[config.mk]
export PLATFORM = asap7
export DESIGN_NAME = jtag_shift_engine_flat
export DESIGN_NICKNAME = d
export VERILOG_FILES = /design/src/rtl/jtag_shift_engine_if.sv /design/src/rtl/jtag_shift_engine.sv /design/src/flat_wrapper.sv
export SDC_FILE = /design/constraint.sdc
export NUM_CORES = 1
export LEC_CHECK = 0
export ABC_CLOCK_PERIOD_IN_PS = 1130
export BUFFER_PORTS_ARGS = -buffer_cell BUFx2_ASAP7_75t_R
export CORE_ASPECT_RATIO = 1.5
export CORE_MARGIN = 1
export CORE_UTILIZATION = 63
export CORNER = BC
export CTS_CLUSTER_DIAMETER = 50
export DETAILED_ROUTE_END_ITERATION = 6
export HOLD_SLACK_MARGIN = 8.0
export PLACE_DENSITY = 0.87
export SYNTH_ARGS = -nofsm -noshare
export SYNTH_HDL_FRONTEND = slang
export SYNTH_SLANG_ARGS = --single-unit
[constraint.sdc]
# times in ps, capacitances in fF
create_clock -name clk -period 1130 [get_ports clk]
set_clock_uncertainty 5 [all_clocks]
set_input_delay 113 -clock clk [delete_from_list [all_inputs] [get_ports clk]]
set_output_delay 113 -clock clk [all_outputs]
set_load 5 [all_outputs]
[src/rtl/jtag_shift_engine_if.sv]
// Command/response bundle between the host register block and jtag_shift_engine.
// The host drives commands through the master modport; the engine uses the slave modport.
`timescale 1ns/1ps
interface jtag_shift_engine_if #(
  parameter int MAX_BITS = 32
);
  logic                cmd_valid;
  logic                cmd_ready;
  logic [3:0]          cmd_sel;
  logic [5:0]          cmd_len;
  logic [MAX_BITS-1:0] cmd_tms;
  logic [MAX_BITS-1:0] cmd_tdi;
  logic                rsp_valid;
  logic [MAX_BITS-1:0] rsp_tdo;
  logic                busy;

  modport master (
    output cmd_valid, cmd_sel, cmd_len, cmd_tms, cmd_tdi,
    input  cmd_ready, rsp_valid, rsp_tdo, busy
  );

  modport slave (
    input  cmd_valid, cmd_sel, cmd_len, cmd_tms, cmd_tdi,
    output cmd_ready, rsp_valid, rsp_tdo, busy
  );
endinterface

[src/rtl/jtag_shift_engine.sv]
// jtag_shift_engine: bit-level JTAG master for the 12-way target mux.
// Accepts one shift command, toggles V_TCK with a half-period of CLK_DIV clocks,
// drives V_TMS/V_TDI while TCK is low, captures V_TDO and returns the vector.
// Optional build macro: JTAG_SAMPLE_LATE_EN -- sample TDO on the last clock of the
// TCK-high phase instead of on the clock edge that raises TCK.
`timescale 1ns/1ps
module jtag_shift_engine #(
  parameter int CLK_DIV  = 4,
  parameter int MAX_BITS = 32
) (
  input  logic                 clk,
  input  logic                 rst,
  jtag_shift_engine_if.slave   bus,
  output logic [3:0]           jtag_sel,
  output logic                 v_tck,
  output logic                 v_tms,
  output logic                 v_tdi,
  input  logic                 v_tdo
);

  localparam int              CNT_W    = (CLK_DIV > 1) ? $clog2(CLK_DIV) : 1;
  localparam int              IDX_W    = $clog2(MAX_BITS);
  localparam logic [CNT_W-1:0] CNT_LAST = CNT_W'(CLK_DIV - 1);
  localparam logic [5:0]      LEN_MAX  = 6'(MAX_BITS);

  typedef enum logic [1:0] {
    S_IDLE,
    S_LOW,
    S_HIGH,
    S_DONE
  } state_t;

  state_t              state_reg, state_next;
  logic [5:0]          bit_reg, bit_next;
  logic [5:0]          len_reg, len_next;
  logic [CNT_W-1:0]    cnt_reg, cnt_next;
  logic [MAX_BITS-1:0] tms_reg, tms_next;
  logic [MAX_BITS-1:0] tdi_reg, tdi_next;
  logic [MAX_BITS-1:0] cap_reg, cap_next;
  logic [3:0]          sel_next;

  logic                ready_reg;
  logic                busy_reg;
  logic                rsp_valid_reg;
  logic [MAX_BITS-1:0] rsp_tdo_reg;

  logic [5:0]          len_sat;
  logic                sample_now;
  logic                phase_end;
  logic                enter_low;

  // Oversized lengths are clamped so the bit counter never leaves the vector.
  assign len_sat   = (bus.cmd_len > LEN_MAX) ? LEN_MAX : bus.cmd_len;
  assign phase_end = (cnt_reg == CNT_LAST);
  assign enter_low = (state_next == S_LOW) && (state_reg != S_LOW);

`ifdef JTAG_SAMPLE_LATE_EN
  // Late capture: last clock of the high phase, giving slow targets a full half-period.
  assign sample_now = (state_reg == S_HIGH) && phase_end;
`else
  // Early capture: the clock edge that raises TCK sees TDO as set up during the low phase.
  assign sample_now = (state_reg == S_LOW) && phase_end;
`endif

  // Next-state logic: command latch, half-period counter, bit counter and TDO capture.
  always_comb begin
    state_next = state_reg;
    bit_next   = bit_reg;
    len_next   = len_reg;
    cnt_next   = cnt_reg;
    tms_next   = tms_reg;
    tdi_next   = tdi_reg;
    cap_next   = cap_reg;
    sel_next   = jtag_sel;

    if (sample_now) begin
      cap_next[bit_reg[IDX_W-1:0]] = v_tdo;
    end

    case (state_reg)
      S_IDLE: begin
        if (bus.cmd_valid) begin
          len_next   = len_sat;
          tms_next   = bus.cmd_tms;
          tdi_next   = bus.cmd_tdi;
          sel_next   = bus.cmd_sel;
          bit_next   = 6'd0;
          cnt_next   = '0;
          cap_next   = '0;
          state_next = (len_sat == 6'd0) ? S_DONE : S_LOW;
        end
      end
      S_LOW: begin
        if (phase_end) begin
          cnt_next   = '0;
          state_next = S_HIGH;
        end else begin
          cnt_next = cnt_reg + 1'b1;
        end
      end
      S_HIGH: begin
        if (phase_end) begin
          cnt_next = '0;
          if (bit_reg == len_reg - 6'd1) begin
            state_next = S_DONE;
          end else begin
            bit_next   = bit_reg + 6'd1;
            state_next = S_LOW;
          end
        end else begin
          cnt_next = cnt_reg + 1'b1;
        end
      end
      S_DONE: begin
        state_next = S_IDLE;
      end
      default: begin
        state_next = S_IDLE;
      end
    endcase
  end

  // Internal state registers; reset abandons any command in flight.
  always_ff @(posedge clk or posedge rst) begin
    if (rst) begin
      state_reg <= S_IDLE;
      bit_reg   <= '0;
      len_reg   <= '0;
      cnt_reg   <= '0;
      tms_reg   <= '0;
      tdi_reg   <= '0;
      cap_reg   <= '0;
    end else begin
      state_reg <= state_next;
      bit_reg   <= bit_next;
      len_reg   <= len_next;
      cnt_reg   <= cnt_next;
      tms_reg   <= tms_next;
      tdi_reg   <= tdi_next;
      cap_reg   <= cap_next;
    end
  end

  // Registered outputs decoded from the next state so pins change exactly on state edges.
  always_ff @(posedge clk or posedge rst) begin
    if (rst) begin
      ready_reg     <= 1'b1;
      busy_reg      <= 1'b0;
      rsp_valid_reg <= 1'b0;
      rsp_tdo_reg   <= '0;
      jtag_sel      <= 4'hF;
      v_tck         <= 1'b0;
      v_tms         <= 1'b1;
      v_tdi         <= 1'b0;
    end else begin
      ready_reg     <= (state_next == S_IDLE);
      busy_reg      <= (state_next != S_IDLE);
      rsp_valid_reg <= (state_next == S_DONE);
      v_tck         <= (state_next == S_HIGH);
      jtag_sel      <= sel_next;
      if (state_next == S_DONE) begin
        rsp_tdo_reg <= cap_next;
      end
      // TMS/TDI only move when a low phase begins; they keep the last bit afterwards.
      if (enter_low) begin
        v_tms <= tms_next[bit_next[IDX_W-1:0]];
        v_tdi <= tdi_next[bit_next[IDX_W-1:0]];
      end
    end
  end

  assign bus.cmd_ready = ready_reg;
  assign bus.busy      = busy_reg;
  assign bus.rsp_valid = rsp_valid_reg;
  assign bus.rsp_tdo   = rsp_tdo_reg;

endmodule

[src/flat_wrapper.sv]
// flat-port wrapper written by rule: the top's interface ports become plain ports
module jtag_shift_engine_flat 
#(
  parameter int CLK_DIV  = 4,
  parameter int MAX_BITS = 32
)
  (clk, rst, jtag_sel, v_tck, v_tms, v_tdi, v_tdo, bus_cmd_valid, bus_cmd_sel, bus_cmd_len, bus_cmd_tms, bus_cmd_tdi, bus_cmd_ready, bus_rsp_valid, bus_rsp_tdo, bus_busy);
  jtag_shift_engine_if #(.MAX_BITS(MAX_BITS)) bus_i ();
  input  logic clk;
  input  logic rst;
  output logic [3:0] jtag_sel;
  output logic v_tck;
  output logic v_tms;
  output logic v_tdi;
  input  logic v_tdo;
  input wire logic [$bits(bus_i.cmd_valid)-1:0] bus_cmd_valid;
  input wire logic [$bits(bus_i.cmd_sel)-1:0] bus_cmd_sel;
  input wire logic [$bits(bus_i.cmd_len)-1:0] bus_cmd_len;
  input wire logic [$bits(bus_i.cmd_tms)-1:0] bus_cmd_tms;
  input wire logic [$bits(bus_i.cmd_tdi)-1:0] bus_cmd_tdi;
  output wire logic [$bits(bus_i.cmd_ready)-1:0] bus_cmd_ready;
  output wire logic [$bits(bus_i.rsp_valid)-1:0] bus_rsp_valid;
  output wire logic [$bits(bus_i.rsp_tdo)-1:0] bus_rsp_tdo;
  output wire logic [$bits(bus_i.busy)-1:0] bus_busy;
  assign bus_i.cmd_valid = bus_cmd_valid;
  assign bus_i.cmd_sel = bus_cmd_sel;
  assign bus_i.cmd_len = bus_cmd_len;
  assign bus_i.cmd_tms = bus_cmd_tms;
  assign bus_i.cmd_tdi = bus_cmd_tdi;
  assign bus_cmd_ready = bus_i.cmd_ready;
  assign bus_rsp_valid = bus_i.rsp_valid;
  assign bus_rsp_tdo = bus_i.rsp_tdo;
  assign bus_busy = bus_i.busy;
  jtag_shift_engine #(.CLK_DIV(CLK_DIV), .MAX_BITS(MAX_BITS)) u_core (.clk(clk), .rst(rst), .bus(bus_i), .jtag_sel(jtag_sel), .v_tck(v_tck), .v_tms(v_tms), .v_tdi(v_tdi), .v_tdo(v_tdo));
endmodule
==> reports/results.txt, run 1 <==
WP buf/inv -> 1
DP Worst Slack -> 678 ps
Ant diodes -> 0
Vias in the first global route -> 7627
Die width -> 13.2 microns
Crit path depth -> 9
Warnings from Yosys -> 1
Power Density -> 2710 nW/um^2
Netlist cell types -> 42
Num rows -> 61
FFs w/ async S/R, synth -> 100%
Worst vdd ir -> 1.72 mV
Sequential fraction of the synthesis area -> 49.6%
WP data required -> 1173 ps
Crit path time final -> 453 ps
Worst-path clk slew -> 12 ps
Clock share of power -> 52.1%
Cell Area, Synth -> 118 sq um
Vias -> 8013
Post-DP HPWL -> 1660 microns
Max-slew violation count -> 0
Most frequent cells in the layout -> 154 x DFFASRHQNx1, 154 x TIEHIx1, 141 x AO21x1
Clock Tree Root -> BUFx4
DRT antenna net count -> 0
Ports -> 120
Setup TNS -> 0 ps
Fin util -> 74.4%
Comb pwr share -> 5.0%
P_leak -> 0.0758 uW
Full die area -> 247 sq um
GR Util All Layers -> 11.7%
Crit path max fanout -> 33
Total core area -> 183 sq um
Fin cells -> 1168
Post-CTS Setup Bufs -> 0
Starting Density -> 64.3%
Internal Power -> 272 uW
Status -> completed
Startpoint Class -> flip-flop
Worst hold path type -> flip-flop to flip-flop
Worst skew pair latency -> 64 ps
Number of port buffers -> 119
Synthesis-stage register bit count -> 154
Routed len/inst -> 1.97 microns
Final worst slack -> 677 ps
Most used DFF post-synth -> DFFASRHQNx1
WS Path Type -> flip-flop to flip-flop
Slew of the pin with the lowest slew margin -> 223 ps
Final setup vio count -> 0
# hold bufs at CTS -> 0
RSZ-0062 raised after global routing -> no
WP data arrival -> 496 ps
Area Growth Syn to Fin -> 15.7%
Starting DRT DRC Count -> 278
Slew HR -> 30.5%
Via density -> 6.86
R2r startpoint -> u_core.bit_reg[2]$_DFF_PP0_
R2R Setup Slk -> 677 ps
Cells after Synth -> 814
First-pass GRT wire length -> 3730 microns
CTS H-tree lvls -> 4
Max-cap viol count -> 0
CTS tree -> built
First-pass DRT Iterations -> 4
Register area -> 58.4 sq um
CTS sink count -> 154
Crit path capture -> u_core.v_tdi$_DFFE_PP0P_
CTS resizes -> 0
TritonCTS Buffers -> 17
Worst-path cell chain -> INVx1 > OR4x1 > AO32x1 > OAI21x1 > NAND2x1 > OA211x2 > OA33x2 > AND3x1 > AO221x1
Largest net degree at the start of global routing -> 80
Max clock buf depth -> 2
Slowest CP cell -> NAND2x1
Synth Area per Inst -> 0.145 sq um
Multi-input gate area -> 50.2 sq um
Post-Route WL -> 2300 microns
Reg-to-Reg End -> u_core.v_tdi$_DFFE_PP0P_
CP top delay family -> compound AO/OA/AOI/OAI gates
Die H -> 18.7 microns
Final Hold Viols -> 0
Nets -> 1111
Cells after DPL -> 1136
Final worst-path cycle share -> 40.1%
Largest stage delay, worst path -> 86 ps
Worst setup path startpoint -> u_core.bit_reg[2]$_DFF_PP0_
Sw frac -> 26.4%
Layout cell share with drive strength beyond 1 -> 25.0%
DRC -> 0
F_max -> 2.21 GHz
R2R depth -> 9
Total global routing overflow -> 0
Filler cell count -> 928
Sequential power share -> 43.0%
GPL Wtd Cong -> 0.574
Worst Setup End Kind -> flip-flop
Sw Pwr -> 97.5 uW
## metrics by stage
stage | hold WS, ps | total power [uW] | cell area (sq um)
CTS | 41.5 | 371 | 136
global placement | 40.6 | 180 | 131
global route | 43.0 | 378 | 136
detailed placement | 41.3 | 180 | 131
finish | 41.8 | 369 | 136
floorplan | 39.6 | 176 | 124
## worst min path at each step
| stage | startpoint | end | cells after the start |
|---|---|---|---|
| global placement | u_core.cap_reg[29]$_DFF_PP0_ | u_core.cap_reg[29]$_DFF_PP0_ | 2 |
| CTS | u_core.cap_reg[25]$_DFF_PP0_ | u_core.cap_reg[25]$_DFF_PP0_ | 2 |
| finish | u_core.cap_reg[25]$_DFF_PP0_ | u_core.cap_reg[25]$_DFF_PP0_ | 2 |
| floorplan | u_core.cap_reg[21]$_DFF_PP0_ | u_core.cap_reg[21]$_DFF_PP0_ | 2 |
| global route | u_core.cap_reg[25]$_DFF_PP0_ | u_core.cap_reg[25]$_DFF_PP0_ | 2 |
| detailed placement | u_core.cap_reg[25]$_DFF_PP0_ | u_core.cap_reg[25]$_DFF_PP0_ | 2 |
## layout make-up
class	instances	share of cell area, %
Clock inverter	12	0.909
Tap cell	122	2.61
Inverter	70	2.31
Timing Repair Buffer	122	6.60
Sequential cell	154	42.8
Clock buffer	20	2.98
Tie cell	154	4.94
Multi-Input combinational cell	514	36.8
## synthesized netlist by cell type, types with 2 or more instances
cell / count / share of area [%]
NOR2x1: 103 / 7.7
AO221x1: 2 / 0.25
BUFx6f: 7 / 0.87
OAI21x1: 13 / 1.3
AO21x1: 141 / 10
OR4x2: 3 / 0.30
AO32x1: 2 / 0.20
XNOR2x2: 3 / 0.41
DFFASRHQNx1: 154 / 50
OA33x2: 4 / 0.50
AO31x2: 4 / 0.79
OR3x4: 2 / 0.22
OR2x2: 4 / 0.30
OA211x2: 39 / 3.9
NAND2x1: 40 / 3.0
AND2x2: 6 / 0.45
AOI21x1: 11 / 1.1
NAND3x1: 3 / 0.41
BUFx4: 2 / 0.17
OA31x2: 2 / 0.37
OR4x1: 12 / 1.0
AND4x2: 2 / 0.20
OA21x2: 25 / 2.2
BUFx2: 63 / 3.9
OR3x2: 5 / 0.43
XOR2x2: 2 / 0.27
AND4x1: 9 / 0.78
AND3x1: 39 / 2.9
INVx1: 68 / 2.5
OR3x1: 32 / 2.4
## per-layer routing
metal,wire (microns),vias to the layer above,GRT usage (%),part of all wire (%)
M1,-,3041,-,-
M2,707,4317,23.9,31
M3,1290,574,26.5,56
M4,205,81,3.08,8.9
M5,88,0,3.62,3.8
M6,0,0,0,0
M7,0,-,0,0
## worst min-delay path, cell delays in order (launching register included)
cell,delay [ps]
DFFASRHQNx1,40
OAI21x1,6
AND3x1,13
## kinds of logic (layout without fill, tap and decap cells)
group | count (synthesis) | count (layout) | share of synthesized area [%]
compound gates | 246 | 246 | 21.4
xor+xnor | 6 | 6 | 0.829
buf+inv | 145 | 224 | 7.91
flops | 154 | 154 | 49.6
other cells | 1 | 154 | 0.0371
simple gates | 262 | 262 | 20.2
## power groups by stage
stage	clock network, uW	registers (uW)	logic [uW]
after global placement	0	162	17.9
after floorplan	0	165	10.9
final	192	159	18.3
after global routing	200	159	19.4
after detailed placement	0	162	18.0
after CTS	194	159	18.0
(Power assumes the default switching activity.)
==> run 2: changes to the inputs <==
Settings changed: ABC_CLOCK_PERIOD_IN_PS 1130 to 460, CORE_UTILIZATION 63 to 59, PLACE_DENSITY 0.87 to 0.83.
Clock period 1130 ps to 460 ps, I/O delays scaled along.
==> run 2 against run 1 <==
  * Cell count increased by 13%
  * Highest routed layer unchanged
  * Die area increased by 5.9%
  * Via count increased by 11%
  * Largest cell class unchanged
  * Clock-buffer cell count decreased by 1
  * Utilization increased by 0.86 points
  * Final area increased by 8.0%
  * Setup slack got worse by 640 ps
  * Sequential share of layout area decreased by 3.2 points
==> reports/results.txt, run 2 (same netlist as run 1, synthesis figures left out) <==
GR Util All Layers -> 12.1%
Worst hold path type -> input pin to flip-flop
WP data required -> 513 ps
Final worst slack -> 42.2 ps
Ant diodes -> 0
Max-slew violation count -> 0
F_max -> 2.39 GHz
Register area -> 58.4 sq um
Slew of the pin with the lowest slew margin -> 180 ps
Crit path max fanout -> 29
Largest net degree at the start of global routing -> 57
Crit path time final -> 418 ps
Worst skew pair latency -> 64 ps
TritonCTS Buffers -> 17
Max clock buf depth -> 2
Most frequent cells in the layout -> 261 x BUFx2, 154 x DFFASRHQNx1, 154 x TIEHIx1
CTS tree -> built
Num rows -> 63
Worst Setup End Kind -> flip-flop
Final worst-path cycle share -> 90.8%
Slew HR -> 43.7%
Filler cell count -> 949
Routed len/inst -> 1.88 microns
First-pass GRT wire length -> 4030 microns
Vias in the first global route -> 8406
Vias -> 8932
Die width -> 13.5 microns
First-pass DRT Iterations -> 4
Post-DP HPWL -> 1700 microns
DP Worst Slack -> 51.4 ps
Post-Route WL -> 2490 microns
Nets -> 1263
Via density -> 6.75
Full die area -> 261 sq um
Post-CTS Setup Bufs -> 0
Starting DRT DRC Count -> 208
M3 wire len -> 1390 microns
Ports -> 120
R2R depth -> 9
WS Path Type -> flip-flop to flip-flop
P_leak -> 0.0829 uW
Die H -> 19.3 microns
Startpoint Class -> flip-flop
Number of port buffers -> 119
DRT antenna net count -> 0
Setup TNS -> 0 ps
WL M2 -> 776 microns
Final Hold Viols -> 0
Total core area -> 196 sq um
Max-cap viol count -> 0
Area Growth Syn to Fin -> 25.0%
Multi-input gate area -> 50.2 sq um
Clock Tree Root -> BUFx4
Status -> completed
Worst-path clk slew -> 12 ps
Worst vdd ir -> 2.77 mV
Final setup vio count -> 0
Layout cell share with drive strength beyond 1 -> 34.6%
DRC -> 0
CTS sink count -> 154
Power Density -> 6220 nW/um^2
WP data arrival -> 471 ps
Worst hold path stage count -> 4
CTS H-tree lvls -> 4
Commonest non-fill, non-tap cell in the layout -> BUFx2
WL M4 -> 218 microns
Starting Density -> 60.2%
Total global routing overflow -> 0
RSZ-0062 raised after global routing -> no
GPL Wtd Cong -> 0.589
run 2: area by class of cell:
type                       count  area share [%]
sequential                   154            39.7
multi-input combinational    514            34.1
timing repair buffer         274            13.8
tie                          154            4.58
clock buffer                  19            2.53
tap                          126            2.50
inverter                      70            2.14
clock inverter                13           0.763
run 2: worst max-delay path: stages (launching register included):
cell	delay (ps)
DFFASRHQNx1	75
INVx1	34
OR4x1	36
AO32x1	36
OAI21x1	67
NAND2x1	52
OA211x2	35
OA33x2	29
AND3x1	13
AO221x2	22
run 2: final timing paths:
check | start | endpoint | slack [ps]
setup / recovery | u_core.bit_reg[2]$_DFF_PP0_ | u_core.v_tms$_DFFE_PP1P_ | 42
hold / removal | bus_cmd_len[3] | u_core.len_reg[3]$_DFFE_PP0P_ | 12
setup reg to reg | u_core.bit_reg[2]$_DFF_PP0_ | u_core.v_tms$_DFFE_PP1P_ | 42
hold reg to reg | u_core.cap_reg[21]$_DFF_PP0_ | u_core.cap_reg[21]$_DFF_PP0_ | 41
max in group asynchronous | rst | u_core.bus.rsp_tdo[4]$_DFFE_PP0P_ | 323
min in group asynchronous | rst | u_core.bus.rsp_tdo[24]$_DFFE_PP0P_ | 14
run 2: per-layer routing:
metal / vias to the layer above / share of wire (%) / track usage, %
M2: 4916 / 31 / 24.2
M1: 3345 / - / -
M5: 0 / 3.9 / 3.94
M7: - / 0 / 0
M4: 96 / 8.8 / 3.67
M6: 0 / 0 / 0
M3: 575 / 56 / 27.0
run 2: repair_timing:
item,CTS,global route
hold buffers,140,2
gates resized for setup,0,0
hold endpoints to repair,89,2
run 2: metrics by stage:
step,total power [uW],hold WS (ps),std cells,util (%),cell area [sq um]
5_1_grt,936,8.87,1324,75.2,147
3_5_place_dp,443,41.2,1150,67.5,132
6_report,916,11.6,1324,75.2,147
2_1_floorplan,432,39.6,967,-,124
4_1_cts,914,9.72,1322,75.2,147
3_3_place_gp,443,40.7,1150,67.5,132
run 2: where the power goes:
group / internal [uW] / leakage, uW / total, uW / switching (uW)
sequential: 389 / 0.0187 / 389 / 0.668
clock: 242 / 0.00434 / 454 / 212
combinational: 34.3 / 0.0598 / 72.1 / 37.7
==> run 3: changes to the inputs <==
Settings changed: ABC_CLOCK_PERIOD_IN_PS 460 to 428.
Clock period 460 ps to 428 ps, I/O delays scaled along.
==> run 3 against run 2 <==
  * Sequential share of layout area shrank 0.28 points
  * First-iteration DRC count grew 3.8%
  * Die area is the same
  * Utilization grew 0.53 points
  * Clock-buffer cell count is the same
  * Final area grew 0.70%
  * Worst hold slack lost 1.0 ps
  * Critical path type unchanged
==> reports/results.txt, run 3 (same netlist as run 1, synthesis figures left out) <==
F_max -> 2.67 GHz
GR Util All Layers -> 12.5%
Slowest CP cell -> DFFASRHQNx1
WP data arrival -> 428 ps
Final Hold Viols -> 0
HP Start -> bus_cmd_valid
CTS H-tree lvls -> 4
Highest metal used -> M5
R2R Setup Slk -> 53 ps
Startpoint Class -> flip-flop
Reg-to-Reg End -> u_core.v_tms$_DFFE_PP1P_
Largest stage delay, worst path -> 73 ps
Status -> completed
Ant diodes -> 0
Clock Tree Root -> BUFx4
Crit path max fanout -> 12
Slew HR -> 34.1%
Max-cap viol count -> 0
Starting DRT DRC Count -> 216
Fin util -> 75.8%
Largest net degree at the start of global routing -> 76
Post-DP HPWL -> 1700 microns
RSZ-0062 raised after global routing -> no
Final worst-path cycle share -> 87.6%
CTS tree -> built
Die width -> 13.5 microns
CP top delay family -> compound AO/OA/AOI/OAI gates
Ports -> 120
Internal Power -> 729 uW
Slew of the pin with the lowest slew margin -> 211 ps
Sw frac -> 27.8%
Power Density -> 6800 nW/um^2
Commonest non-fill, non-tap cell in the layout -> BUFx2
Clock share of power -> 50.7%
Worst-path cell chain -> XNOR2x1 > OR4x1 > AO32x1 > OAI21x1 > OA21x2 > INVx4 > OR4x1 > OA33x2 > OA211x2 > AO221x2
Most frequent cells in the layout -> 264 x BUFx2, 154 x DFFASRHQNx1, 154 x TIEHIx1
Layout cell share with drive strength beyond 1 -> 34.8%
Worst-path clk slew -> 13 ps
Number of port buffers -> 119
Worst setup path startpoint -> u_core.bit_reg[3]$_DFF_PP0_
CTS sink count -> 154
Comb pwr share -> 7.8%
WL M2 -> 762 microns
Max-slew violation count -> 0
DRT antenna net count -> 0
WP data required -> 482 ps
Sw Pwr -> 280 uW
Full die area -> 261 sq um
GPL Wtd Cong -> 0.566
Sequential power share -> 41.5%
Area Growth Syn to Fin -> 25.9%
WP buf/inv -> 1
First-pass GRT wire length -> 4150 microns
Vias in the first global route -> 8554
Worst Setup End Kind -> flip-flop
Total core area -> 196 sq um
Routed len/inst -> 1.95 microns
WS Path Type -> flip-flop to flip-flop
Crit path time final -> 375 ps
Num rows -> 63
DP Worst Slack -> 59.7 ps
Final setup vio count -> 0
Total global routing overflow -> 0
Most frequent CP cell -> OR4x1
First-pass DRT Iterations -> 4
Vias -> 9066
Die H -> 19.3 microns
Tot Pwr -> 1010 uW
R2R depth -> 10
DRC -> 0
R2r startpoint -> u_core.bit_reg[3]$_DFF_PP0_
Worst skew pair latency -> 64 ps
M3 wire len -> 1480 microns
Max clock buf depth -> 2
Worst vdd ir -> 4.00 mV
Final worst slack -> 53.3 ps
WL M4 -> 245 microns
Worst hold path stage count -> 4
TritonCTS Buffers -> 17
Setup TNS -> 0 ps
P_leak -> 0.0835 uW
Worst hold path type -> input pin to flip-flop
Nets -> 1267
Post-Route WL -> 2580 microns
Worst Hold End -> u_core.state_reg[0]$_DFF_PP0_
Starting Density -> 60.2%
Via density -> 6.83
run 3: changes by cell type in the layout (fill, tap and decap cells not counted), sizes merged:
cell | before | now
BUF | 293 | 297
CKINVDC | 0 | 2
INV | 83 | 81
run 3: power groups by stage:
stage	combinational (uW)	clock, uW	sequential [uW]
after floorplan	28.7	0	431
after global placement	47.3	0	429
after detailed placement	47.5	0	429
after CTS	76.0	514	419
after global routing	82.5	530	418
final	78.6	512	418
run 3: timing repair:
| item | in CTS | in global routing |
|---|---|---|
| resized for setup | 0 | 0 |
| setup buffers | 0 | 0 |
| hold endpoints to repair | 75 | 0 |
| hold buffers | 145 | 0 |
run 3: final cells by class:
cell class / count / area [sq um]
sequential: 154 / 58.4
multi-input combinational: 514 / 50.2
fill: 937 / 47.4
timing repair buffer: 278 / 20.6
tie: 154 / 6.74
clock buffer: 19 / 3.83
tap: 126 / 3.67
inverter: 70 / 3.15
clock inverter: 13 / 1.68
run 3: worst max path at each step:
stage	cells past startpoint	to	slack, ps
4_1_cts	10	u_core.v_tms$_DFFE_PP1P_	57
2_1_floorplan	11	u_core.v_tms$_DFFE_PP1P_	103
5_1_grt	10	u_core.v_tms$_DFFE_PP1P_	46
6_report	10	u_core.v_tms$_DFFE_PP1P_	53
3_5_place_dp	10	u_core.v_tms$_DFFE_PP1P_	60
3_3_place_gp	10	u_core.v_tms$_DFFE_PP1P_	65
run 3: per-stage QoR:
| step | instance area (sq um) | hold slack [ps] | cells |
|---|---|---|---|
| floorplan | 124 | 39.6 | 967 |
| global placement | 132 | 40.7 | 1151 |
| detailed placement | 132 | 41.0 | 1151 |
| CTS | 148 | 8.14 | 1328 |
| global route | 148 | 8.87 | 1328 |
| finish | 148 | 10.6 | 1328 |
run 3: tightest hold or removal path: stages:
cell	delay, ps
BUFx2	15
OA21x2	18
OAI21x1	6
INVx1	8
run 3: routing by layer:
layer | vias to the layer above | GRT usage (%)
M7 | - | 0
M1 | 3353 | -
M5 | 0 | 3.83
M3 | 667 | 29.2
M2 | 4946 | 24.6
M6 | 0 | 0
M4 | 100 | 3.16
